This design was run with a modified .lib file in place of the original IHP SG13G2 PDK's. Gate delays, capacitances and power were changed (see the excerpt below), so these are not the results of the original IHP SG13G2. The PDK's .lef, .gds and wire RC files are unchanged.

[config.mk]
export PLATFORM = ihp-sg13g2
export DESIGN_NAME = util_axis_timestamp_insert
export DESIGN_NICKNAME = d
export VERILOG_FILES = /design/src/rtl/util_axis_timestamp_insert_pkg.sv /design/src/rtl/util_axis_timestamp_insert_oreg.sv /design/src/rtl/util_axis_timestamp_insert.sv
export SDC_FILE = /design/constraint.sdc
export NUM_CORES = 1
export LEC_CHECK = 0
export BUFFER_PORTS_ARGS = -buffer_cell sg13g2_buf_1
export CAP_MARGIN = 5
export CORE_ASPECT_RATIO = 0.5
export CORE_MARGIN = 24
export CORE_UTILIZATION = 40
export DETAILED_ROUTE_END_ITERATION = 6
export GPL_TIMING_DRIVEN = 0
export LIB_FILES = /design/modified/sg13g2_stdcell_typ_1p20V_25C.lib
export PLACE_DENSITY_LB_ADDON = 0.15
export SYNTH_ARGS = -nofsm -noshare
export SYNTH_HDL_FRONTEND = slang
export SYNTH_SLANG_ARGS = --single-unit
[constraint.sdc]
create_clock -name dma_clk -period 4.2 [get_ports dma_clk]
set_input_delay 0 -clock dma_clk [delete_from_list [all_inputs] [get_ports dma_clk]]
set_output_delay 0 -clock dma_clk [all_outputs]
set_load 0.01 [all_outputs]
[src/rtl/util_axis_timestamp_insert_pkg.sv]
// Shared types and constants for the timestamp-insertion stream stage.
package util_axis_timestamp_insert_pkg;

  localparam int unsigned TS_WIDTH = 64;

  localparam logic [2:0] SPW_1 = 3'd1;
  localparam logic [2:0] SPW_2 = 3'd2;
  localparam logic [2:0] SPW_4 = 3'd4;

  typedef enum logic [2:0] {
    ST_IDLE,
    ST_LOAD,
    ST_TS,
    ST_DATA,
    ST_PASS
  } state_t;

  // Samples per channel in one block: 35-bit product, zero-extended.
  function automatic logic [TS_WIDTH-1:0] ts_step(input logic [31:0] len,
                                                  input logic [2:0]  spw);
    logic [34:0] prod;
    prod = 35'(len) * 35'(spw);
    return {{(TS_WIDTH-35){1'b0}}, prod};
  endfunction

endpackage

[src/rtl/util_axis_timestamp_insert_oreg.sv]
// Single-stage valid/ready register slice; accepts whenever empty or draining.
module util_axis_timestamp_insert_oreg #(
  parameter int unsigned DATA_WIDTH = 64
) (
  input  logic                  dma_clk,
  input  logic                  reset,
  input  logic                  in_valid,
  output logic                  in_ready,
  input  logic [DATA_WIDTH-1:0] in_data,
  output logic                  out_valid,
  input  logic                  out_ready,
  output logic [DATA_WIDTH-1:0] out_data
);

  assign in_ready = !out_valid || out_ready;

  always_ff @(posedge dma_clk or posedge reset) begin
    if (reset) begin
      out_valid <= 1'b0;
      out_data  <= '0;
    end else if (in_ready) begin
      out_valid <= in_valid;
      if (in_valid) out_data <= in_data;
    end
  end

endmodule

[src/rtl/util_axis_timestamp_insert.sv]
// Inserts a running timestamp word ahead of every block of sample words;
// a zero block length turns the stage into a registered pass-through.
module util_axis_timestamp_insert
  import util_axis_timestamp_insert_pkg::*;
#(
  parameter int unsigned DATA_WIDTH = 64
) (
  input  logic                  dma_clk,
  input  logic                  reset,
  input  logic [31:0]           timestamp_every,
  input  logic [2:0]            samples_per_word,
  input  logic                  ts_valid,
  output logic                  ts_ready,
  input  logic [TS_WIDTH-1:0]   ts_data,
  input  logic                  s_axis_valid,
  output logic                  s_axis_ready,
  input  logic [DATA_WIDTH-1:0] s_axis_data,
  input  logic                  s_axis_xfer_req,
  output logic                  m_axis_valid,
  input  logic                  m_axis_ready,
  output logic [DATA_WIDTH-1:0] m_axis_data,
  output logic                  m_axis_xfer_req
);

  state_t                state, state_nxt;
  logic [TS_WIDTH-1:0]   ts_next;
  logic [31:0]           block_len;
  logic [31:0]           word_cnt;
  logic                  push_ts, push_data, load_ts;
  logic                  oreg_ready;
  logic [DATA_WIDTH-1:0] oreg_data;

  // A dropped xfer_req abandons any pending timestamp, but a word already
  // accepted from upstream in the same cycle is still forwarded.
  always_comb begin
    state_nxt    = state;
    push_ts      = 1'b0;
    push_data    = 1'b0;
    load_ts      = 1'b0;
    s_axis_ready = 1'b0;
    ts_ready     = 1'b0;
    case (state)
      ST_IDLE: begin
        if (s_axis_xfer_req)
          state_nxt = (timestamp_every == '0) ? ST_PASS : ST_LOAD;
      end
      ST_LOAD: begin
        ts_ready = 1'b1;
        load_ts  = ts_valid;
        if (!s_axis_xfer_req) state_nxt = ST_IDLE;
        else if (ts_valid)    state_nxt = ST_TS;
      end
      ST_TS: begin
        if (!s_axis_xfer_req) begin
          state_nxt = ST_IDLE;
        end else if (oreg_ready) begin
          push_ts   = 1'b1;
          state_nxt = ST_DATA;
        end
      end
      ST_DATA: begin
        s_axis_ready = oreg_ready;
        if (s_axis_valid && oreg_ready) begin
          push_data = 1'b1;
          if (word_cnt == block_len - 32'd1) state_nxt = ST_TS;
        end
        if (!s_axis_xfer_req) state_nxt = ST_IDLE;
      end
      ST_PASS: begin
        s_axis_ready = oreg_ready;
        push_data    = s_axis_valid && oreg_ready;
        if (!s_axis_xfer_req) state_nxt = ST_IDLE;
      end
      default: state_nxt = ST_IDLE;
    endcase
  end

  always_ff @(posedge dma_clk or posedge reset) begin
    if (reset) begin
      state           <= ST_IDLE;
      ts_next         <= '0;
      block_len       <= '0;
      word_cnt        <= '0;
      m_axis_xfer_req <= 1'b0;
    end else begin
      state           <= state_nxt;
      m_axis_xfer_req <= s_axis_xfer_req;
      if (load_ts) ts_next <= ts_data;
      if (push_ts) begin
        block_len <= timestamp_every;
        word_cnt  <= '0;
        ts_next   <= ts_next + ts_step(timestamp_every, samples_per_word);
      end else if (push_data && state == ST_DATA) begin
        word_cnt <= word_cnt + 32'd1;
      end
    end
  end

  assign oreg_data = push_ts ? ts_next : s_axis_data;

  util_axis_timestamp_insert_oreg #(
    .DATA_WIDTH (DATA_WIDTH)
  ) u_oreg (
    .dma_clk   (dma_clk),
    .reset     (reset),
    .in_valid  (push_ts || push_data),
    .in_ready  (oreg_ready),
    .in_data   (oreg_data),
    .out_valid (m_axis_valid),
    .out_ready (m_axis_ready),
    .out_data  (m_axis_data)
  );

endmodule

[ihp-sg13g2_excerpts/config.mk]
# From ihp-sg13g2/config.mk (excerpt)
# A value set with ?= is a default, which the design's own settings replace.
export DONT_USE_CELLS += \
sg13g2_lgcp_1 \
sg13g2_sighold \
sg13g2_slgcp_1 \
sg13g2_dfrbp_2
export MIN_ROUTING_LAYER    ?= Metal2
export MAX_ROUTING_LAYER    ?= Metal5
[ihp-sg13g2_excerpts/tech.lef]
# From ihp-sg13g2/lef/sg13g2_tech.lef (excerpt)
LAYER Metal2
  TYPE ROUTING ;
  DIRECTION VERTICAL ;
  PITCH 0.48 ;
  WIDTH 0.20 ;
END Metal2
LAYER Metal3
  TYPE ROUTING ;
  DIRECTION HORIZONTAL ;
  PITCH 0.42 ;
  WIDTH 0.20 ;
END Metal3
LAYER Metal4
  TYPE ROUTING ;
  DIRECTION VERTICAL ;
  PITCH 0.48 ;
  WIDTH 0.20 ;
END Metal4
LAYER Metal5
  TYPE ROUTING ;
  DIRECTION HORIZONTAL ;
  PITCH 0.42 ;
  WIDTH 0.20 ;
END Metal5
# From ihp-sg13g2/lef/sg13g2_stdcell.lef (excerpt)
SITE CoreSite
  CLASS CORE ;
  SIZE 0.48 BY 3.78 ;
END CoreSite
[ihp-sg13g2_excerpts/setRC.tcl]
# From ihp-sg13g2/setRC.tcl (excerpt)
# Resistance in kohm and capacitance in pF, per um of wire. Final timing uses extracted values instead.
set_layer_rc -layer Metal2 -resistance 2.53519E-03 -capacitance 1.69121E-04
set_layer_rc -layer Metal3 -resistance 1.54329E-03 -capacitance 1.82832E-04
set_layer_rc -layer Metal4 -resistance 6.31424E-04 -capacitance 1.66454E-04
set_layer_rc -layer Metal5 -resistance 6.84051E-04 -capacitance 8.57431E-05
set_wire_rc -signal -resistance 2.07259E-03 -capacitance 1.73072E-04
set_wire_rc -clock -resistance 2.48603E-03 -capacitance 1.44812E-04
[ihp-sg13g2_excerpts/modified/cells.lib]
/* Modified .lib (not the original IHP SG13G2 values) */
/* Excerpt of the modified library that the flow read. It holds, for a selection of cell families,
   the type with the most total area after synthesis of the first run. Some cells of the worst setup
   path after synthesis of the first run are included. Some of that path's arcs have their delay
   table, with only the index points near the path's slews and loads. Where several tables fit an
   arc's edges, the slowest sets its delay; tables that set no delay on this path are left out. The
   other tables are samples, cut to their first index points. Other cells, attributes and tables are
   omitted. */
/* /design/modified/sg13g2_stdcell_typ_1p20V_25C.lib (modified) */
library (sg13g2_stdcell_typ_1p20V_25C) {
  delay_model : table_lookup;
  capacitive_load_unit (1,pf);
  leakage_power_unit : "1pW";
  time_unit : "1ns";
  voltage_unit : "1V";
  nom_voltage : 1.2;
  power_lut_template (POWER_7x7ds1) {
    variable_1 : input_transition_time;
    variable_2 : total_output_net_capacitance;
  }
  lu_table_template (TIMING_DELAY_7x7ds1) {
    variable_1 : input_net_transition;
    variable_2 : total_output_net_capacitance;
  }
  power_lut_template (passive_POWER_7x1ds1) {
    variable_1 : input_transition_time;
  }
  cell (sg13g2_a21oi_1) {
    area : 9.072;
    cell_leakage_power : 101.885;
    pin (Y) {
      direction : "output";
      function : "!((A1*A2)+B1)";
      max_capacitance : 0.3;
    }
    pin (A1) {
      direction : "input";
      capacitance : 0.00280295;
    }
    pin (A2) {
      direction : "input";
      capacitance : 0.00283603;
    }
    pin (B1) {
      direction : "input";
      capacitance : 0.00267681;
    }
  }
  cell (sg13g2_a221oi_1) {
    area : 14.5152;
    pin (Y) {
      direction : "output";
      function : "!((A1*A2)+(B1*B2)+C1)";
      max_capacitance : 0.3;
      timing () {
        related_pin : "B1";
        timing_sense : negative_unate;
        timing_type : combinational;
        when : "(A1 * !A2 * B2 * !C1)";
        cell_rise (TIMING_DELAY_7x7ds1) {
          index_1 ("0.0186, 0.0966");
          index_2 ("0.001, 0.0234, 0.039");
          values ( \
            "0.126929, 0.393989, 0.576937", \
            "0.1624, 0.433514, 0.617256" \
          );
        }
      }
    }
    pin (A1) {
      direction : "input";
      capacitance : 0.00275889;
    }
    pin (A2) {
      direction : "input";
      capacitance : 0.0027923;
    }
    pin (B1) {
      direction : "input";
      capacitance : 0.00271981;
    }
    pin (B2) {
      direction : "input";
      capacitance : 0.00280915;
    }
    pin (C1) {
      direction : "input";
      capacitance : 0.00265599;
    }
  }
  cell (sg13g2_and2_1) {
    area : 9.072;
    cell_leakage_power : 116.969;
    pin (X) {
      direction : "output";
      function : "(A*B)";
      max_capacitance : 0.3;
      timing () {
        related_pin : "B";
        timing_sense : positive_unate;
        timing_type : combinational;
        cell_rise (TIMING_DELAY_7x7ds1) {
          index_1 ("0.0186, 0.0966, 0.174");
          index_2 ("0.001, 0.0234");
          values ( \
            "0.119052, 0.234708", \
            "0.170994, 0.287976", \
            "0.206405, 0.325399" \
          );
        }
      }
    }
    pin (A) {
      direction : "input";
      capacitance : 0.00233916;
    }
    pin (B) {
      direction : "input";
      capacitance : 0.00233323;
    }
  }
  cell (sg13g2_buf_1) {
    area : 7.2576;
    cell_leakage_power : 88.2536;
    pin (X) {
      direction : "output";
      function : "A";
      max_capacitance : 0.3;
    }
    pin (A) {
      direction : "input";
      capacitance : 0.00233129;
    }
  }
  cell (sg13g2_buf_8) {
    area : 23.5872;
    pin (X) {
      direction : "output";
      function : "A";
      max_capacitance : 2.4;
      timing () {
        related_pin : "A";
        timing_sense : positive_unate;
        timing_type : combinational;
        cell_rise (TIMING_DELAY_7x7ds1) {
          index_1 ("0.0186, 0.0966");
          index_2 ("0.001, 0.1872");
          values ( \
            "0.0497247, 0.114553", \
            "0.0833739, 0.149249" \
          );
        }
      }
    }
    pin (A) {
      direction : "input";
      capacitance : 0.00882275;
    }
  }
  cell (sg13g2_dfrbpq_1) {
    area : 48.9888;
    cell_leakage_power : 250.153;
    pin (Q) {
      direction : "output";
      function : "IQ";
      max_capacitance : 0.3;
      timing () {
        related_pin : "CLK";
        timing_sense : non_unate;
        timing_type : rising_edge;
        cell_rise (TIMING_DELAY_7x7ds1) {
          index_1 ("0.0186, 0.0966");
          index_2 ("0.001, 0.0234");
          values ( \
            "0.234468, 0.332334", \
            "0.290824, 0.389553" \
          );
        }
      }
    }
    pin (CLK) {
      direction : "input";
      capacitance : 0.00249271;
      internal_power () {
        rise_power (passive_POWER_7x1ds1) {
          index_1 ("0.0186, 0.0966");
          values ( \
            "0.00651761, 0.00628969" \
          );
        }
      }
    }
    pin (D) {
      direction : "input";
      capacitance : 0.00127766;
    }
    pin (RESET_B) {
      direction : "input";
      capacitance : 0.00457799;
    }
    ff (IQ,IQN) {
      clear : "RESET_B'";
      clocked_on : "CLK";
      next_state : "D";
    }
  }
  cell (sg13g2_inv_1) {
    area : 5.4432;
    cell_leakage_power : 25.8313;
    pin (Y) {
      direction : "output";
      function : "!(A)";
      max_capacitance : 0.3;
      timing () {
        related_pin : "A";
        timing_sense : negative_unate;
        timing_type : combinational;
        cell_rise (TIMING_DELAY_7x7ds1) {
          index_1 ("0.0186, 0.0966, 0.174");
          index_2 ("0.001, 0.0234, 0.039");
          values ( \
            "0.0224155, 0.0925376, 0.139669", \
            "0.0434184, 0.138843, 0.187853", \
            "0.0539106, 0.175523, 0.230248" \
          );
        }
      }
    }
    pin (A) {
      direction : "input";
      capacitance : 0.00252336;
    }
  }
  cell (sg13g2_mux2_1) {
    area : 18.144;
    cell_leakage_power : 108.389;
    pin (X) {
      direction : "output";
      function : "(!S*A0)+(S*A1)";
      max_capacitance : 0.3;
      timing () {
        related_pin : "A0";
        timing_sense : positive_unate;
        timing_type : combinational;
        cell_rise (TIMING_DELAY_7x7ds1) {
          index_1 ("0.0186, 0.0966");
          index_2 ("0.001, 0.0234, 0.039");
          values ( \
            "0.0886492, 0.167891, 0.2177", \
            "0.128499, 0.208114, 0.258031" \
          );
        }
      }
    }
    pin (A0) {
      direction : "input";
      capacitance : 0.00214102;
    }
    pin (A1) {
      direction : "input";
      capacitance : 0.00222115;
    }
    pin (S) {
      direction : "input";
      capacitance : 0.00388874;
    }
  }
  cell (sg13g2_nand2_1) {
    area : 7.2576;
    cell_leakage_power : 44.6851;
    pin (Y) {
      direction : "output";
      function : "!(A*B)";
      max_capacitance : 0.3;
      internal_power () {
        related_pin : "B";
        rise_power (POWER_7x7ds1) {
          index_1 ("0.0186, 0.0966");
          index_2 ("0.001, 0.0234, 0.039");
          values ( \
            "0.00164961, 0.00177438, 0.00175351", \
            "0.0015206, 0.00165926, 0.00166365" \
          );
        }
      }
    }
    pin (A) {
      direction : "input";
      capacitance : 0.00328996;
    }
    pin (B) {
      direction : "input";
      capacitance : 0.00339506;
    }
  }
  cell (sg13g2_nand3_1) {
    area : 9.072;
    pin (Y) {
      direction : "output";
      function : "!(A*B*C)";
      max_capacitance : 0.3;
      timing () {
        related_pin : "C";
        timing_sense : negative_unate;
        timing_type : combinational;
        cell_fall (TIMING_DELAY_7x7ds1) {
          index_1 ("0.0186, 0.0966");
          index_2 ("0.001, 0.0234");
          values ( \
            "0.0685813, 0.231016", \
            "0.0994715, 0.268516" \
          );
        }
      }
    }
    pin (A) {
      direction : "input";
      capacitance : 0.00328294;
    }
    pin (B) {
      direction : "input";
      capacitance : 0.00343082;
    }
    pin (C) {
      direction : "input";
      capacitance : 0.00339625;
    }
  }
  cell (sg13g2_nor2_1) {
    area : 7.2576;
    cell_leakage_power : 58.0465;
    pin (Y) {
      direction : "output";
      function : "!(A+B)";
      max_capacitance : 0.3;
      timing () {
        related_pin : "A";
        timing_sense : negative_unate;
        timing_type : combinational;
        cell_rise (TIMING_DELAY_7x7ds1) {
          index_1 ("0.0186, 0.0966, 0.174");
          index_2 ("0.001, 0.0234");
          values ( \
            "0.0528544, 0.217875", \
            "0.0826694, 0.25709", \
            "0.0988697, 0.291307" \
          );
        }
      }
    }
    pin (A) {
      direction : "input";
      capacitance : 0.00258458;
    }
    pin (B) {
      direction : "input";
      capacitance : 0.0024812;
    }
  }
  cell (sg13g2_o21ai_1) {
    area : 9.072;
    cell_leakage_power : 63.32;
    pin (Y) {
      direction : "output";
      function : "!((A1+A2)*B1)";
      max_capacitance : 0.3;
      timing () {
        related_pin : "A1";
        timing_sense : negative_unate;
        timing_type : combinational;
        cell_rise (TIMING_DELAY_7x7ds1) {
          index_1 ("0.0186, 0.0966, 0.174");
          index_2 ("0.001, 0.0234, 0.039");
          values ( \
            "0.108952, 0.364512, 0.539504", \
            "0.155418, 0.417332, 0.592785", \
            "0.185631, 0.462537, 0.638632" \
          );
        }
      }
    }
    pin (A1) {
      direction : "input";
      capacitance : 0.003911;
    }
    pin (A2) {
      direction : "input";
      capacitance : 0.0038751;
    }
    pin (B1) {
      direction : "input";
      capacitance : 0.00372317;
    }
  }
  cell (sg13g2_or2_1) {
    area : 9.072;
    cell_leakage_power : 88.4691;
    pin (X) {
      direction : "output";
      function : "(A+B)";
      max_capacitance : 0.3;
      timing () {
        related_pin : "A";
        timing_sense : positive_unate;
        timing_type : combinational;
        cell_rise (TIMING_DELAY_7x7ds1) {
          index_1 ("0.0186, 0.0966, 0.174");
          index_2 ("0.001, 0.0234, 0.039");
          values ( \
            "0.076095, 0.16516, 0.223795", \
            "0.126266, 0.216038, 0.274744", \
            "0.158621, 0.249566, 0.308217" \
          );
        }
      }
    }
    pin (A) {
      direction : "input";
      capacitance : 0.00251812;
    }
    pin (B) {
      direction : "input";
      capacitance : 0.00234306;
    }
  }
  cell (sg13g2_xnor2_1) {
    area : 14.5152;
    cell_leakage_power : 95.4358;
    pin (Y) {
      direction : "output";
      function : "!(A^B)";
      max_capacitance : 0.3;
      timing () {
        related_pin : "A";
        timing_sense : non_unate;
        timing_type : combinational;
        cell_rise (TIMING_DELAY_7x7ds1) {
          index_1 ("0.0186, 0.0966");
          index_2 ("0.001, 0.0234");
          values ( \
            "0.0533082, 0.182687", \
            "0.080299, 0.214211" \
          );
        }
      }
      internal_power () {
        related_pin : "B";
        rise_power (POWER_7x7ds1) {
          index_1 ("0.0186, 0.0966, 0.174");
          index_2 ("0.001, 0.0234");
          values ( \
            "0.00453416, 0.00451531", \
            "0.00434196, 0.00443182", \
            "0.00434514, 0.00443976" \
          );
        }
      }
    }
    pin (A) {
      direction : "input";
      capacitance : 0.0047223;
    }
    pin (B) {
      direction : "input";
      capacitance : 0.00427418;
    }
  }
}
Results with the modified .lib:
# == Cells and area after synthesis of the first run, for the excerpt's cell types ==
# synth_cells_by_type
cell,n,area_um2
dfrbpq_1,197,9650.8
xnor2_1,153,2220.8
nand2_1,302,2191.8
o21ai_1,226,2050.3
buf_1,209,1516.8
mux2_1,81,1469.7
a21oi_1,156,1415.2
nor2_1,176,1277.3
and2_1,103,934.4
a221oi_1,55,798.3
buf_8,22,518.9
nand3_1,46,417.3
inv_1,59,321.1
or2_1,29,263.1
types not in the excerpt (21),415,4866.1
total,2229,29912.0

# == Worst setup path after synthesis of the first run, arc by arc ==
# No wires, ideal clock.
# synth_launch
path_type,flip-flop to flip-flop
launch_clock_arrival_ns,0.0000
# synth_path_arcs
cell,pins,edges,in_slew_ns,fanout,output_load_pF,cell_delay_ns,t_out_ns
dfrbpq_1,CLK to Q,rise to rise,0.0000,4,0.0113,0.2661,0.2661
and3_1,C to X,rise to rise,0.0852,1,0.0024,0.2224,0.4885
buf_1,A to X,rise to rise,0.0511,3,0.0086,0.0766,0.5651
and2_1,B to X,rise to rise,0.0411,1,0.0024,0.1411,0.7061
buf_1,A to X,rise to rise,0.0432,3,0.0086,0.0736,0.7797
and2_1,B to X,rise to rise,0.0408,1,0.0024,0.1409,0.9206
buf_1,A to X,rise to rise,0.0432,3,0.0085,0.0731,0.9937
and2_1,B to X,rise to rise,0.0402,1,0.0090,0.1747,1.1684
buf_8,A to X,rise to rise,0.0852,6,0.0182,0.0845,1.2529
and3_1,C to X,rise to rise,0.0229,1,0.0040,0.1925,1.4454
buf_4,A to X,rise to rise,0.0624,5,0.0141,0.0936,1.5390
and3_1,B to X,rise to rise,0.0297,1,0.0024,0.1815,1.7205
[2 not listed],--,--,--,--,--,--,--
buf_1,A to X,rise to rise,0.0432,3,0.0086,0.0736,2.0117
and2_1,B to X,rise to rise,0.0408,1,0.0024,0.1409,2.1526
buf_1,A to X,rise to rise,0.0432,3,0.0085,0.0731,2.2257
and2_1,B to X,rise to rise,0.0402,1,0.0027,0.1424,2.3682
buf_2,A to X,rise to rise,0.0454,4,0.0108,0.0748,2.4430
and3_1,C to X,rise to rise,0.0312,1,0.0024,0.1886,2.6316
buf_1,A to X,rise to rise,0.0516,3,0.0086,0.0768,2.7083
and2_1,B to X,rise to rise,0.0411,1,0.0040,0.1494,2.8578
buf_4,A to X,rise to rise,0.0535,3,0.0137,0.0890,2.9467
and2_1,A to X,rise to rise,0.0290,2,0.0064,0.1465,3.0932
nand3_1,C to Y,rise to fall,0.0671,2,0.0046,0.1148,3.2080
a221oi_1,B1 to Y,fall to rise,0.0884,1,0.0013,0.1619,3.3699
# synth_capture
t_arrival_ns,3.3699
required_ns,3.9797
path_slack_ns,0.6098

Results with the modified .lib:
==> results of run 1 <==
-- worst min-delay path by stage --
stage / start / to / slack, ns / cells past startpoint
3_5_place_dp: s_axis_xfer_req / m_axis_xfer_req$_DFF_PP0_ / 0.13 / 1
6_report: ts_data[7] / ts_next[7]$_DFFE_PP0P_ / 0.04 / 3
2_1_floorplan: s_axis_xfer_req / m_axis_xfer_req$_DFF_PP0_ / 0.05 / 0
5_1_grt: ts_data[40] / ts_next[40]$_DFFE_PP0P_ / 0.02 / 4
3_3_place_gp: s_axis_xfer_req / m_axis_xfer_req$_DFF_PP0_ / 0.13 / 1
4_1_cts: ts_data[40] / ts_next[40]$_DFFE_PP0P_ / 0.002 / 4
-- metal layers --
layer,global-route usage,up-vias,routed length (um)
Metal1,-,8609,-
Metal2,0.253,7773,44600
Metal3,0.182,460,40500
Metal4,0.00305,14,3610
Metal5,0,-,109
-- synthesized netlist by cell type --
master	count	area [um2]
buf_8	22	519
or2_1	29	263
nand2_1	302	2190
a21o_1	22	279
nor2_2	3	32.7
nor2b_2	1	12.7
nor3_2	3	49.0
nand2b_1	40	363
and2_1	103	934
o21ai_1	226	2050
nand4_1	40	435
nor4_2	3	65.3
nor4_1	18	196
and3_1	13	165
a21oi_1	156	1420
nor2b_1	25	227
and4_1	6	87.1
buf_2	23	209
xor2_1	81	1180
nor2_1	176	1280
a22oi_1	52	564
a221oi_1	55	798
inv_2	1	7.26
inv_1	59	321
buf_1	209	1520
or4_1	10	145
nand3b_1	10	127
mux2_1	81	1470
dfrbpq_1	197	9650
nand3_1	46	417
a21oi_2	4	58.1
buf_4	16	232
or3_1	10	127
xnor2_1	153	2220
nor3_1	34	308
-- report_power, final --
group          switching [mW]  internal, mW
Combinational            2.01          1.13
Clock                   0.727          1.47
Sequential              0.188          1.97
-- logic make-up (layout without fill, tap and decap cells) --
| logic type | after synthesis | after routing | share of synthesized area |
|---|---|---|---|
| XOR/XNOR | 234 | 234 | 0.114 |
| buffers and inverters | 330 | 810 | 0.0938 |
| AO/OA/AOI/OAI | 515 | 515 | 0.173 |
| AND/OR/NAND/NOR | 872 | 872 | 0.248 |
| multiplexers | 81 | 81 | 0.0491 |
| flip-flops | 197 | 197 | 0.323 |
-- layout make-up --
| class | count | area (um2) | area share |
|---|---|---|---|
| repair buffers | 426 | 3470 | 0.0971 |
| inverters | 60 | 328 | 0.00919 |
| plain buffers | 270 | 2490 | 0.0697 |
| flip-flops and latches | 197 | 9650 | 0.270 |
| multi-input cells | 1702 | 17500 | 0.491 |
| clock buffers | 54 | 2270 | 0.0635 |
-- worst max-delay path, delay by kind of cell --
| family | cells | cell delay (ns) |
|---|---|---|
| AO/OA/AOI/OAI | 3 | 0.36 |
| buffers and inverters | 20 | 2.01 |
| AND/OR/NAND/NOR | 9 | 1.64 |
-- cell usage in the layout (no fill, tap or decap), drive strengths merged, types with 22 or more instances in the layout --
| cell type | n |
|---|---|
| a21o | 22 |
| a21oi | 160 |
| a221oi | 55 |
| a22oi | 52 |
| and2 | 103 |
| buf | 722 |
| dfrbpq | 197 |
| dlygate4sd3 | 28 |
| inv | 60 |
| mux2 | 81 |
| nand2 | 302 |
| nand2b | 40 |
| nand3 | 46 |
| nand4 | 40 |
| nor2 | 179 |
| nor2b | 26 |
| nor3 | 37 |
| o21ai | 226 |
| or2 | 29 |
| xnor2 | 153 |
| xor2 | 81 |
-- state kept, by name, indices dropped and copies added, names as in the netlist --
name and cells:
block_len 32, m_axis_xfer_req 1, state 3, ts_next 64, u_oreg.out_data 64, u_oreg.out_valid 1, word_cnt 32
-- what timing repair did --
item / CTS / global route
gates resized for setup: 23 / 30
setup buffers: 21 / 32
hold endpoints to repair: 30 / 0
pin swaps: 19 / 28
setup endpoints to repair: 39 / 39
hold buffers: 28 / 0
-- per-stage QoR --
step	total power, mW	instances	TNS [ns]
global placement	5.11	2430	-348.14
floorplan	4.27	2229	0
finish	7.51	2709	0
global route	8.02	2709	-0.0191
detailed placement	5.17	2574	-43.75
CTS	7.46	2677	0
==> impl_results.html, run 1 <==
<table>
<tr><th>Metric</th><th>Value</th></tr>
<tr><th colspan="2">Detailed routing</th></tr>
<tr><td>Drt drc</td><td>0</td></tr>
<tr><td>Violation count after the first detailed-routing iteration</td><td>949</td></tr>
<tr><td>Detailed Routing Iterations Pass 1</td><td>5</td></tr>
<tr><td>Wire per inst</td><td>32.8 um</td></tr>
<tr><td>Number of vias in the routed layout</td><td>16,856</td></tr>
<tr><td>DRT Wirelength</td><td>88.8 mm</td></tr>
<tr><td>DRT antenna net count</td><td>0</td></tr>
<tr><td>Per-cell via count in the routed design</td><td>6.22</td></tr>
<tr><th colspan="2">Finish</th></tr>
<tr><td>Antenna diode instance count</td><td>0</td></tr>
<tr><td>Fraction of the core area covered by cells at the end of the flow</td><td>0.489</td></tr>
<tr><td>Layout-stage area growth over the synthesis result</td><td>19.5%</td></tr>
<tr><td>Number of nets in the layout</td><td>2,875</td></tr>
<tr><td>Fraction of layout instances using a drive strength above 1</td><td>0.0720</td></tr>
<tr><td>Final non-filler cell area</td><td>0.0357 mm2</td></tr>
<tr><td>Fillers</td><td>4,429</td></tr>
<tr><th colspan="2">Timing</th></tr>
<tr><td>Worst setup skew after layout</td><td>0.00772 ns</td></tr>
<tr><td>Number of hold violations in the final report</td><td>0</td></tr>
<tr><td>Part of the cycle the worst path needs</td><td>0.950</td></tr>
<tr><td>Relative slew slack</td><td>0.702</td></tr>
<tr><td>Setup WS post-layout</td><td>0.211 ns</td></tr>
<tr><td>Transition time at the pin with the least slew margin</td><td>0.747 ns</td></tr>
<tr><td>Max-slew violation count</td><td>0</td></tr>
<tr><td>Final count of negative-setup-slack endpoints</td><td>0</td></tr>
<tr><td>Worst hold-check slack</td><td>0.0419 ns</td></tr>
<tr><td>Shortest clock period the worst path allows after layout</td><td>3.99 ns</td></tr>
<tr><td>Number of max-fanout violations in the final report</td><td>1</td></tr>
<tr><td>Achievable frequency</td><td>251 MHz</td></tr>
<tr><th colspan="2">Logic synthesis</th></tr>
<tr><td>Net count of the mapped netlist</td><td>2,398</td></tr>
<tr><td>Synth unique cells</td><td>35</td></tr>
<tr><td>Post-Synthesis Cell Area</td><td>0.0299 mm2</td></tr>
<tr><td>Average cell area after synthesis</td><td>13.4 um2</td></tr>
<tr><td>Total number of yosys warnings</td><td>1</td></tr>
<tr><td>Sequential area share after synthesis</td><td>0.323</td></tr>
<tr><td>Flops &amp; latches, synth</td><td>197</td></tr>
<tr><td>Number of instances in the synthesized netlist</td><td>2,229</td></tr>
<tr><th colspan="2">Power</th></tr>
<tr><td>Leak pwr</td><td>1370 nW</td></tr>
<tr><td>Power Dens Cells</td><td>210 mW/mm2</td></tr>
<tr><td>Worst vdd ir</td><td>7.17 mV</td></tr>
<tr><th colspan="2">Placed design</th></tr>
<tr><td>Post-DP HPWL</td><td>72.7 mm</td></tr>
<tr><td>Worst setup slack before clock tree synthesis</td><td>-1.60 ns</td></tr>
<tr><td>Port Buf Inserts</td><td>201</td></tr>
<tr><td>Area of placed instances</td><td>0.0324 mm2</td></tr>
<tr><td>Last weighted congestion value of the routability-driven placer</td><td>0.498</td></tr>
<tr><th colspan="2">Clocking</th></tr>
<tr><td>Clock tree from TritonCTS</td><td>built</td></tr>
<tr><td>Clk root buf</td><td>buf_16</td></tr>
<tr><td>Clk buf depth</td><td>3</td></tr>
<tr><td>Inserted Clock Buffers</td><td>49</td></tr>
<tr><td>Clock latency at the later pin of the worst-skew pair</td><td>0.27 ns</td></tr>
<tr><td>Clock slew seen by the registers of the worst setup and hold paths</td><td>0.02 ns</td></tr>
<tr><td>Sinks on Clock Net</td><td>197</td></tr>
<tr><td>CTS HTree Levels</td><td>5</td></tr>
<tr><th colspan="2">Floorplanning</th></tr>
<tr><td>Well tap count</td><td>0</td></tr>
<tr><td>Total die area</td><td>0.105 mm2</td></tr>
<tr><td>Starting utilization of the core area</td><td>0.410</td></tr>
<tr><td>IO Pins</td><td>237</td></tr>
<tr><td>Height of the chip</td><td>241 um</td></tr>
<tr><td>Floorplan Core Area</td><td>0.0730 mm2</td></tr>
<tr><td>Die width</td><td>435 um</td></tr>
<tr><td>Num rows</td><td>50</td></tr>
<tr><th colspan="2">GRT</th></tr>
<tr><td>Number of antenna violations at the first check in global routing</td><td>0</td></tr>
<tr><td>First-pass GRT wire length</td><td>129 mm</td></tr>
<tr><td>Final global-route overflow total</td><td>0</td></tr>
<tr><td>Gr usage total</td><td>0.108</td></tr>
<tr><td>Largest net degree at the start of global routing</td><td>17</td></tr>
<tr><td>Via count of the first global-routing pass</td><td>16,954</td></tr>
<tr><th colspan="2">Run status</th></tr>
<tr><td>Result of the run</td><td>complete, but fails checks</td></tr>
<tr><td>Violations in the final reports</td><td>fanout limit</td></tr>
<tr><th colspan="2">Worst setup path</th></tr>
<tr><td>Data required time of the critical path</td><td>4.25 ns</td></tr>
<tr><td>Most used cell along the critical path</td><td>buf_8</td></tr>
<tr><td>Cell at the slowest stage of the critical path</td><td>nor4_2</td></tr>
<tr><td>Worst-path fanout max</td><td>8</td></tr>
<tr><td>Reg2Reg Capture Point</td><td>ts_next[63]$_DFFE_PP0P_</td></tr>
<tr><td>Arrival time at the worst endpoint</td><td>4.04 ns</td></tr>
<tr><td>Delay of the slowest cell on the worst path</td><td>0.34 ns</td></tr>
<tr><td>Reg-to-reg setup timing slack</td><td>0.28 ns</td></tr>
<tr><td>End point of the critical path</td><td>ts_next[41]$_DFFE_PP0P_</td></tr>
<tr><td>CP Launch Point</td><td>samples_per_word[0]</td></tr>
<tr><td>R2R Path Start</td><td>ts_next[37]$_DFFE_PP0P_</td></tr>
<tr><td>Endpoint kind of the worst setup timing path</td><td>flip-flop</td></tr>
<tr><td>CP Launch Type</td><td>input pin</td></tr>
<tr><td>Worst reg2reg path depth</td><td>28</td></tr>
<tr><td>Type of the worst setup path</td><td>in -&gt; reg</td></tr>
<tr><th colspan="2">Min path</th></tr>
<tr><td>Min-Delay Path Class</td><td>in -&gt; reg</td></tr>
<tr><th colspan="2">Job</th></tr>
<tr><td>Max Cap Viol</td><td>0</td></tr>
</table>
Note: power is estimated with default switching activity, not from simulation.
==> inputs of run 2 (changes only) <==
--- a/config.mk
+++ b/config.mk
@@ -5,6 +5,7 @@
 export SDC_FILE = /design/constraint.sdc
 export NUM_CORES = 1
 export LEC_CHECK = 0
+export ABC_AREA = 1
 export BUFFER_PORTS_ARGS = -buffer_cell sg13g2_buf_1
 export CAP_MARGIN = 5
 export CORE_ASPECT_RATIO = 0.5
@@ -14,6 +15,8 @@
 export GPL_TIMING_DRIVEN = 0
 export LIB_FILES = /design/modified/sg13g2_stdcell_typ_1p20V_25C.lib
 export PLACE_DENSITY_LB_ADDON = 0.15
+export RECOVER_POWER = 100
+export SKIP_CTS_REPAIR_TIMING = 1
 export SYNTH_ARGS = -nofsm -noshare
 export SYNTH_HDL_FRONTEND = slang
 export SYNTH_SLANG_ARGS = --single-unit
Results with the modified .lib:
==> run 2 against run 1 <==
The flow finishes with violations (fanout limit, setup timing). Sequential cell count stayed put. Core utilization is 1.2 points higher. Critical endpoint is now state[0]$_DFFE_PP0P_. Clock power about the same. Critical path depth shrank 2. Highest routed layer unchanged.
==> impl_results.html, run 2 <==
<table>
<tr><th>Metric</th><th>Value</th></tr>
<tr><th colspan="2">Run status</th></tr>
<tr><td>Result of the run</td><td>complete, but fails checks</td></tr>
<tr><td>Violations in the final reports</td><td>fanout limit, setup timing</td></tr>
<tr><th colspan="2">Timing</th></tr>
<tr><td>Number of max-fanout violations in the final report</td><td>1</td></tr>
<tr><td>Setup repair after global routing missed its margin</td><td>true</td></tr>
<tr><td>Shortest clock period the worst path allows after layout</td><td>4.63 ns</td></tr>
<tr><td>Worst hold-check slack</td><td>0.00811 ns</td></tr>
<tr><td>Transition time at the pin with the least slew margin</td><td>0.500 ns</td></tr>
<tr><td>Part of the cycle the worst path needs</td><td>1.10</td></tr>
<tr><td>Worst setup skew after layout</td><td>0.00888 ns</td></tr>
<tr><td>Max-slew violation count</td><td>0</td></tr>
<tr><td>Setup TNS after final layout</td><td>-1.36 ns</td></tr>
<tr><td>Final count of negative-setup-slack endpoints</td><td>4</td></tr>
<tr><td>Achievable frequency</td><td>216 MHz</td></tr>
<tr><td>Relative slew slack</td><td>0.801</td></tr>
<tr><td>Setup WS post-layout</td><td>-0.427 ns</td></tr>
<tr><td>Number of hold violations in the final report</td><td>0</td></tr>
<tr><th colspan="2">Worst setup path</th></tr>
<tr><td>Endpoint kind of the worst setup timing path</td><td>flip-flop</td></tr>
<tr><td>CP Launch Type</td><td>flip-flop</td></tr>
<tr><td>Data required time of the critical path</td><td>4.25 ns</td></tr>
<tr><td>Worst path top cell family by delay</td><td>simple AND/OR/NAND/NOR gates</td></tr>
<tr><td>Type of the worst setup path</td><td>reg -&gt; reg</td></tr>
<tr><td>Number of buffer and inverter instances along the worst setup path</td><td>1</td></tr>
<tr><td>Worst-path fanout max</td><td>6</td></tr>
<tr><td>Delay of the slowest cell on the worst path</td><td>0.33 ns</td></tr>
<tr><td>Arrival time at the worst endpoint</td><td>4.67 ns</td></tr>
<tr><td>Cell at the slowest stage of the critical path</td><td>nand4_1</td></tr>
<tr><td>Most used cell along the critical path</td><td>nor2_2</td></tr>
<tr><th colspan="2">Finish</th></tr>
<tr><td>Leading cell type in the layout, fill and taps excluded</td><td>buf_1</td></tr>
<tr><td>Layout-stage area growth over the synthesis result</td><td>22.8%</td></tr>
<tr><td>Antenna diode instance count</td><td>0</td></tr>
<tr><td>Fraction of layout instances using a drive strength above 1</td><td>0.0536</td></tr>
<tr><td>Fillers</td><td>3,923</td></tr>
<tr><td>Fraction of the core area covered by cells at the end of the flow</td><td>0.501</td></tr>
<tr><td>Final non-filler cell area</td><td>0.0323 mm2</td></tr>
<tr><td>Most frequent cells in the layout</td><td>buf_1, nand2_1, inv_1, nor2_1, a21oi_1</td></tr>
<tr><td>Number of nets in the layout</td><td>2,799</td></tr>
<tr><td>Number of standard cells in the layout, taps in and fillers out</td><td>2,633</td></tr>
<tr><td>Biggest regs</td><td>ts_next: 64 flops, u_oreg.out_data: 64 flops</td></tr>
<tr><th colspan="2">Detailed routing</th></tr>
<tr><td>Metal3 WL</td><td>33.3 mm</td></tr>
<tr><td>Per-cell via count in the routed design</td><td>5.90</td></tr>
<tr><td>Violation count after the first detailed-routing iteration</td><td>858</td></tr>
<tr><td>DRT antenna net count</td><td>0</td></tr>
<tr><td>Wire per inst</td><td>29.1 um</td></tr>
<tr><td>DRT Wirelength</td><td>76.5 mm</td></tr>
<tr><td>Post-route Metal2 wirelength</td><td>39.5 mm</td></tr>
<tr><td>Drt drc</td><td>0</td></tr>
<tr><td>Detailed Routing Iterations Pass 1</td><td>4</td></tr>
<tr><td>Highest routed metal layer</td><td>Metal5</td></tr>
<tr><td>Number of vias in the routed layout</td><td>15,523</td></tr>
<tr><td>Routed length on Metal4</td><td>3.63 mm</td></tr>
<tr><th colspan="2">Clocking</th></tr>
<tr><td>Clk root buf</td><td>buf_16</td></tr>
<tr><td>Sinks on Clock Net</td><td>197</td></tr>
<tr><td>Inserted Clock Buffers</td><td>49</td></tr>
<tr><td>Clock slew seen by the registers of the worst setup and hold paths</td><td>0.02 ns</td></tr>
<tr><td>Clock tree from TritonCTS</td><td>built</td></tr>
<tr><td>CTS HTree Levels</td><td>5</td></tr>
<tr><td>Clock latency at the later pin of the worst-skew pair</td><td>0.27 ns</td></tr>
<tr><td>Clk buf depth</td><td>3</td></tr>
<tr><th colspan="2">Power</th></tr>
<tr><td>Pint</td><td>4.61 mW</td></tr>
<tr><td>Sw power</td><td>3.23 mW</td></tr>
<tr><td>Leak pwr</td><td>1160 nW</td></tr>
<tr><td>Logic pwr share</td><td>0.415</td></tr>
<tr><td>Sequential share of power</td><td>0.306</td></tr>
<tr><td>Power Dens Cells</td><td>243 mW/mm2</td></tr>
<tr><td>Switch share</td><td>0.412</td></tr>
<tr><td>Total design power</td><td>7.84 mW</td></tr>
<tr><td>Part of the total power dissipated in the clock network</td><td>0.279</td></tr>
<tr><td>Worst vdd ir</td><td>7.03 mV</td></tr>
<tr><th colspan="2">Floorplanning</th></tr>
<tr><td>Starting utilization of the core area</td><td>0.408</td></tr>
<tr><td>IO Pins</td><td>237</td></tr>
<tr><td>Well tap count</td><td>0</td></tr>
<tr><td>Total die area</td><td>0.0941 mm2</td></tr>
<tr><td>Height of the chip</td><td>229 um</td></tr>
<tr><td>Num rows</td><td>47</td></tr>
<tr><td>Die width</td><td>411 um</td></tr>
<tr><td>Floorplan Core Area</td><td>0.0644 mm2</td></tr>
<tr><th colspan="2">Placed design</th></tr>
<tr><td>Worst setup slack before clock tree synthesis</td><td>-0.456 ns</td></tr>
<tr><td>Last weighted congestion value of the routability-driven placer</td><td>0.484</td></tr>
<tr><td>Placed instance count</td><td>2,423</td></tr>
<tr><td>Port Buf Inserts</td><td>201</td></tr>
<tr><td>Post-DP HPWL</td><td>61.2 mm</td></tr>
<tr><td>Area of placed instances</td><td>0.0285 mm2</td></tr>
<tr><th colspan="2">Logic synthesis</th></tr>
<tr><td>Area contributors post-synth</td><td>dfrbpq_1, nand2_1, xnor2_1, a21oi_1, nor2_1</td></tr>
<tr><td>Top cell type's share of synthesized area</td><td>0.367</td></tr>
<tr><td>Net count of the mapped netlist</td><td>2,287</td></tr>
<tr><td>Synth unique cells</td><td>35</td></tr>
<tr><td>Cell taking the most area after synthesis</td><td>dfrbpq_1</td></tr>
<tr><td>Total number of yosys warnings</td><td>1</td></tr>
<tr><td>Cell with the most instances after synthesis</td><td>nand2_1</td></tr>
<tr><td>Flops &amp; latches, synth</td><td>197</td></tr>
<tr><td>Sequential area share after synthesis</td><td>0.367</td></tr>
<tr><td>Average cell area after synthesis</td><td>12.4 um2</td></tr>
<tr><td>Number of instances in the synthesized netlist</td><td>2,118</td></tr>
<tr><td>Top_reg_cell synth</td><td>dfrbpq_1</td></tr>
<tr><td>Commonest cells post-synth</td><td>nand2_1, inv_1, nor2_1</td></tr>
<tr><td>Post-Synthesis Cell Area</td><td>0.0263 mm2</td></tr>
<tr><th colspan="2">GRT</th></tr>
<tr><td>Via count of the first global-routing pass</td><td>14,962</td></tr>
<tr><td>Final global-route overflow total</td><td>0</td></tr>
<tr><td>Largest net degree at the start of global routing</td><td>17</td></tr>
<tr><td>Gr usage total</td><td>0.100</td></tr>
<tr><td>First-pass GRT wire length</td><td>108 mm</td></tr>
<tr><td>Number of antenna violations at the first check in global routing</td><td>0</td></tr>
<tr><th colspan="2">Min path</th></tr>
<tr><td>Min-Delay Path Class</td><td>in -&gt; reg</td></tr>
<tr><th colspan="2">Job</th></tr>
<tr><td>Max Cap Viol</td><td>0</td></tr>
</table>
==> run 2: power by group through the flow <==
| stage | sequential (mW) | combinational (mW) | clock (mW) |
|---|---|---|---|
| floorplan | 2.40 | 1.98 | 0 |
| global placement | 2.42 | 2.91 | 0 |
| detailed placement | 2.40 | 3.04 | 0 |
| CTS | 2.40 | 3.06 | 2.20 |
| global route | 2.46 | 3.67 | 2.29 |
| finish | 2.40 | 3.25 | 2.19 |
==> run 2: per-layer routing <==
layer | vias up | track usage
Metal5 | - | 0
Metal4 | 2 | 0.00114
Metal3 | 443 | 0.163
Metal2 | 7142 | 0.247
Metal1 | 7936 | -
==> run 2: worst paths after layout <==
kind	to	start	cells past startpoint	slack, ns
worst max register to register	state[0]$_DFFE_PP0P_	block_len[1]$_DFFE_PP0P_	30	-0.43
worst max-delay path	state[0]$_DFFE_PP0P_	block_len[1]$_DFFE_PP0P_	30	-0.43
min in group asynchronous	word_cnt[19]$_DFFE_PP0P_	reset	4	0.33
max in group asynchronous	u_oreg.out_data[38]$_DFFE_PP0P_	reset	7	3.05
worst min-delay path	u_oreg.out_data[4]$_DFFE_PP0P_	s_axis_data[4]	3	0.008
worst min register to register	block_len[15]$_DFFE_PP0P_	block_len[15]$_DFFE_PP0P_	2	0.42
==> run 2: final cells by class <==
type,instances,area [um2],share of cell area
plain buffers,126,938,0.0291
clock buffers,54,2270,0.0703
multi-input cells,1517,14300,0.443
inverters,278,1540,0.0476
flip-flops and latches,197,9660,0.299
repair buffers,461,3580,0.111
==> run 2: cells by family after synthesis <==
group                     after synthesis  synth area share
xor gates and xnor gates              206             0.114
AOI/OAI and AO/OA                     419             0.151
muxes                                   3           0.00207
buffers and inverters                 404            0.0936
DFF                                   197             0.367
and+or+nand+nor                       889             0.272
==> run 2: tightest hold or removal path, cell delays in order <==
cell	delay, ns
buf_1	0.05
nand3_1	0.05
nand3_1	0.10
==> inputs of run 3 (changes only) <==
==> constraint.sdc (replaced) <==
create_clock -name dma_clk -period 4.2 [get_ports dma_clk]
set_input_delay 0.42 -clock dma_clk [delete_from_list [all_inputs] [get_ports dma_clk]]
set_output_delay 0.42 -clock dma_clk [all_outputs]
set_load 0.01 [all_outputs]
Results with the modified .lib:
==> run 3 against run 2 <==
Sequential share of layout area increased by 0.85 points. The flow still finishes with violations (fanout limit, setup timing). Combinational power fell by 2%. Routed wire length fell by 3.1%. Cell area decreased by 2.8%. Critical endpoint is now state[2]$_DFFE_PP0P_. Cell count decreased by 3.6%. Largest cell class unchanged. Die area unchanged. Sequential power hardly changed. Global-route usage is 0.12 points lower. Clock power about the same. Setup slack gained 0.044 ns.
==> impl_results.html, run 3 (synthesis gave the netlist of run 2 again) <==
<table>
<tr><th>Metric</th><th>Value</th></tr>
<tr><th colspan="2">Run status</th></tr>
<tr><td>Violations in the final reports</td><td>fanout limit, setup timing</td></tr>
<tr><td>Result of the run</td><td>complete, but fails checks</td></tr>
<tr><th colspan="2">Worst setup path</th></tr>
<tr><td>CP Launch Type</td><td>flip-flop</td></tr>
<tr><td>Most used cell along the critical path</td><td>nor2_2</td></tr>
<tr><td>R2R Path Start</td><td>block_len[1]$_DFFE_PP0P_</td></tr>
<tr><td>Worst reg2reg path depth</td><td>31</td></tr>
<tr><td>Type of the worst setup path</td><td>reg -&gt; reg</td></tr>
<tr><td>Reg2Reg Capture Point</td><td>state[2]$_DFFE_PP0P_</td></tr>
<tr><td>Worst-path fanout max</td><td>6</td></tr>
<tr><td>Reg-to-reg setup timing slack</td><td>-0.38 ns</td></tr>
<tr><td>CP Launch Point</td><td>block_len[1]$_DFFE_PP0P_</td></tr>
<tr><td>Arrival time at the worst endpoint</td><td>4.64 ns</td></tr>
<tr><td>Data required time of the critical path</td><td>4.25 ns</td></tr>
<tr><td>Endpoint kind of the worst setup timing path</td><td>flip-flop</td></tr>
<tr><td>Delay of the slowest cell on the worst path</td><td>0.33 ns</td></tr>
<tr><td>Cell at the slowest stage of the critical path</td><td>nand4_1</td></tr>
<tr><th colspan="2">GRT</th></tr>
<tr><td>Number of antenna violations at the first check in global routing</td><td>0</td></tr>
<tr><td>Final global-route overflow total</td><td>0</td></tr>
<tr><td>First-pass GRT wire length</td><td>107 mm</td></tr>
<tr><td>Gr usage total</td><td>0.0990</td></tr>
<tr><td>Via count of the first global-routing pass</td><td>14,931</td></tr>
<tr><td>Largest net degree at the start of global routing</td><td>17</td></tr>
<tr><th colspan="2">Timing</th></tr>
<tr><td>Achievable frequency</td><td>218 MHz</td></tr>
<tr><td>Worst hold-check slack</td><td>0.257 ns</td></tr>
<tr><td>Setup repair after global routing missed its margin</td><td>true</td></tr>
<tr><td>Final count of negative-setup-slack endpoints</td><td>6</td></tr>
<tr><td>Shortest clock period the worst path allows after layout</td><td>4.58 ns</td></tr>
<tr><td>Number of hold violations in the final report</td><td>0</td></tr>
<tr><td>Relative slew slack</td><td>0.797</td></tr>
<tr><td>Part of the cycle the worst path needs</td><td>1.09</td></tr>
<tr><td>Max-slew violation count</td><td>0</td></tr>
<tr><td>Transition time at the pin with the least slew margin</td><td>0.508 ns</td></tr>
<tr><td>Worst setup skew after layout</td><td>0.0122 ns</td></tr>
<tr><td>Setup WS post-layout</td><td>-0.383 ns</td></tr>
<tr><td>Number of max-fanout violations in the final report</td><td>1</td></tr>
<tr><th colspan="2">Finish</th></tr>
<tr><td>Final non-filler cell area</td><td>0.0314 mm2</td></tr>
<tr><td>Fraction of the core area covered by cells at the end of the flow</td><td>0.487</td></tr>
<tr><td>Biggest regs</td><td>ts_next: 64 flops, u_oreg.out_data: 64 flops</td></tr>
<tr><td>Number of nets in the layout</td><td>2,705</td></tr>
<tr><td>Fillers</td><td>4,004</td></tr>
<tr><td>Number of standard cells in the layout, taps in and fillers out</td><td>2,539</td></tr>
<tr><td>Leading cell type in the layout, fill and taps excluded</td><td>buf_1</td></tr>
<tr><td>Most frequent cells in the layout</td><td>buf_1, nand2_1, inv_1, nor2_1, a21oi_1</td></tr>
<tr><td>Layout-stage area growth over the synthesis result</td><td>19.3%</td></tr>
<tr><td>Antenna diode instance count</td><td>0</td></tr>
<tr><td>Fraction of layout instances using a drive strength above 1</td><td>0.0583</td></tr>
<tr><th colspan="2">Placed design</th></tr>
<tr><td>Area of placed instances</td><td>0.0285 mm2</td></tr>
<tr><td>Last weighted congestion value of the routability-driven placer</td><td>0.487</td></tr>
<tr><td>Post-DP HPWL</td><td>60.9 mm</td></tr>
<tr><td>Placed instance count</td><td>2,422</td></tr>
<tr><td>Port Buf Inserts</td><td>201</td></tr>
<tr><th colspan="2">Detailed routing</th></tr>
<tr><td>Drt drc</td><td>0</td></tr>
<tr><td>Routed length on Metal4</td><td>3.47 mm</td></tr>
<tr><td>Wire per inst</td><td>29.2 um</td></tr>
<tr><td>Per-cell via count in the routed design</td><td>5.94</td></tr>
<tr><td>Number of vias in the routed layout</td><td>15,093</td></tr>
<tr><td>DRT antenna net count</td><td>0</td></tr>
<tr><td>Metal3 WL</td><td>32.1 mm</td></tr>
<tr><td>DRT Wirelength</td><td>74.1 mm</td></tr>
<tr><td>Post-route Metal2 wirelength</td><td>38.5 mm</td></tr>
<tr><td>Highest routed metal layer</td><td>Metal5</td></tr>
<tr><td>Detailed Routing Iterations Pass 1</td><td>5</td></tr>
<tr><td>Violation count after the first detailed-routing iteration</td><td>878</td></tr>
<tr><th colspan="2">Clocking</th></tr>
<tr><td>Clock tree from TritonCTS</td><td>built</td></tr>
<tr><td>Clock latency at the later pin of the worst-skew pair</td><td>0.27 ns</td></tr>
<tr><td>Clk root buf</td><td>buf_16</td></tr>
<tr><td>CTS HTree Levels</td><td>5</td></tr>
<tr><td>Clk buf depth</td><td>3</td></tr>
<tr><td>Sinks on Clock Net</td><td>197</td></tr>
<tr><td>Clock slew seen by the registers of the worst setup and hold paths</td><td>0.02 ns</td></tr>
<tr><td>Inserted Clock Buffers</td><td>49</td></tr>
<tr><th colspan="2">Min path</th></tr>
<tr><td>Min-Delay Path Class</td><td>in -&gt; reg</td></tr>
<tr><td>Worst Hold End</td><td>m_axis_xfer_req$_DFF_PP0_</td></tr>
<tr><td>Hold Crit Start</td><td>s_axis_xfer_req</td></tr>
<tr><td>Worst hold path cell count</td><td>1</td></tr>
<tr><th colspan="2">Power</th></tr>
<tr><td>Power Dens Cells</td><td>247 mW/mm2</td></tr>
<tr><td>Worst vdd ir</td><td>5.81 mV</td></tr>
<tr><td>Leak pwr</td><td>1180 nW</td></tr>
<tr><th colspan="2">Floorplanning</th></tr>
<tr><td>Starting utilization of the core area</td><td>0.408</td></tr>
<tr><td>IO Pins</td><td>237</td></tr>
<tr><td>Num rows</td><td>47</td></tr>
<tr><td>Die width</td><td>411 um</td></tr>
<tr><td>Height of the chip</td><td>229 um</td></tr>
<tr><td>Floorplan Core Area</td><td>0.0644 mm2</td></tr>
<tr><td>Total die area</td><td>0.0941 mm2</td></tr>
<tr><td>Well tap count</td><td>0</td></tr>
<tr><th colspan="2">Job</th></tr>
<tr><td>Max Cap Viol</td><td>0</td></tr>
</table>
[run 3: cell types whose count changed in the layout (fill, tap and decap cells not counted), moves of 4 or more]
cell | before | now
a21oi_2 | 1 | 5
a21oi_1 | 243 | 239
buf_2 | 16 | 20
nand2_1 | 316 | 311
nand2_2 | 28 | 33
buf_1 | 550 | 477
dlygate4sd3_1 | 25 | 0
[run 3: metal layers]
metal	vias up	global-route usage
Metal1	7744	-
Metal2	6904	0.245
Metal3	441	0.158
Metal4	4	0.00309
Metal5	-	0
[run 3: cell type report]
| type | count | area [um2] | area share |
|---|---|---|---|
| buffer | 126 | 931 | 0.0297 |
| clock buffer | 54 | 2270 | 0.0723 |
| inverter | 278 | 1540 | 0.0490 |
| multi-input combinational | 1517 | 14300 | 0.456 |
| sequential | 197 | 9650 | 0.308 |
| timing repair buffer | 367 | 2680 | 0.0855 |
[run 3: critical path, delay by kind of cell, from the launching register on]
kind,cells,cell delay (ns)
AO/OA/AOI/OAI,2,0.21
XOR/XNOR,1,0.14
flip-flops,1,0.27
buffers and inverters,2,0.13
AND/OR/NAND/NOR,26,3.61
[run 3: worst max-delay path by stage]
stage               slack (ns)                   end  depth (start not counted)
floorplan                 0.31  state[0]$_DFFE_PP0P_                         30
global placement         -0.38  state[1]$_DFFE_PP0P_                         30
detailed placement       -0.53  state[1]$_DFFE_PP0P_                         30
CTS                      -0.56  state[1]$_DFFE_PP0P_                         30
global route             -0.81  state[1]$_DFFE_PP0P_                         31
finish                   -0.38  state[2]$_DFFE_PP0P_                         31
[run 3: stage by stage]
step / setup TNS, ns / power [mW] / setup slack [ns]
2_1_floorplan: 0 / 4.37 / 0.307
3_3_place_gp: -4.72 / 5.31 / -0.380
3_5_place_dp: -7.50 / 5.45 / -0.528
4_1_cts: -2.29 / 7.66 / -0.562
5_1_grt: -10.48 / 8.30 / -0.814
6_report: -1.15 / 7.75 / -0.383
[run 3: report_power, final]
part / internal (mW) / total, mW / switching [mW]
registers: 2.11 / 2.40 / 0.292
clock network: 1.47 / 2.18 / 0.703
logic: 0.977 / 3.17 / 2.19
total: 4.56 / 7.75 / 3.19
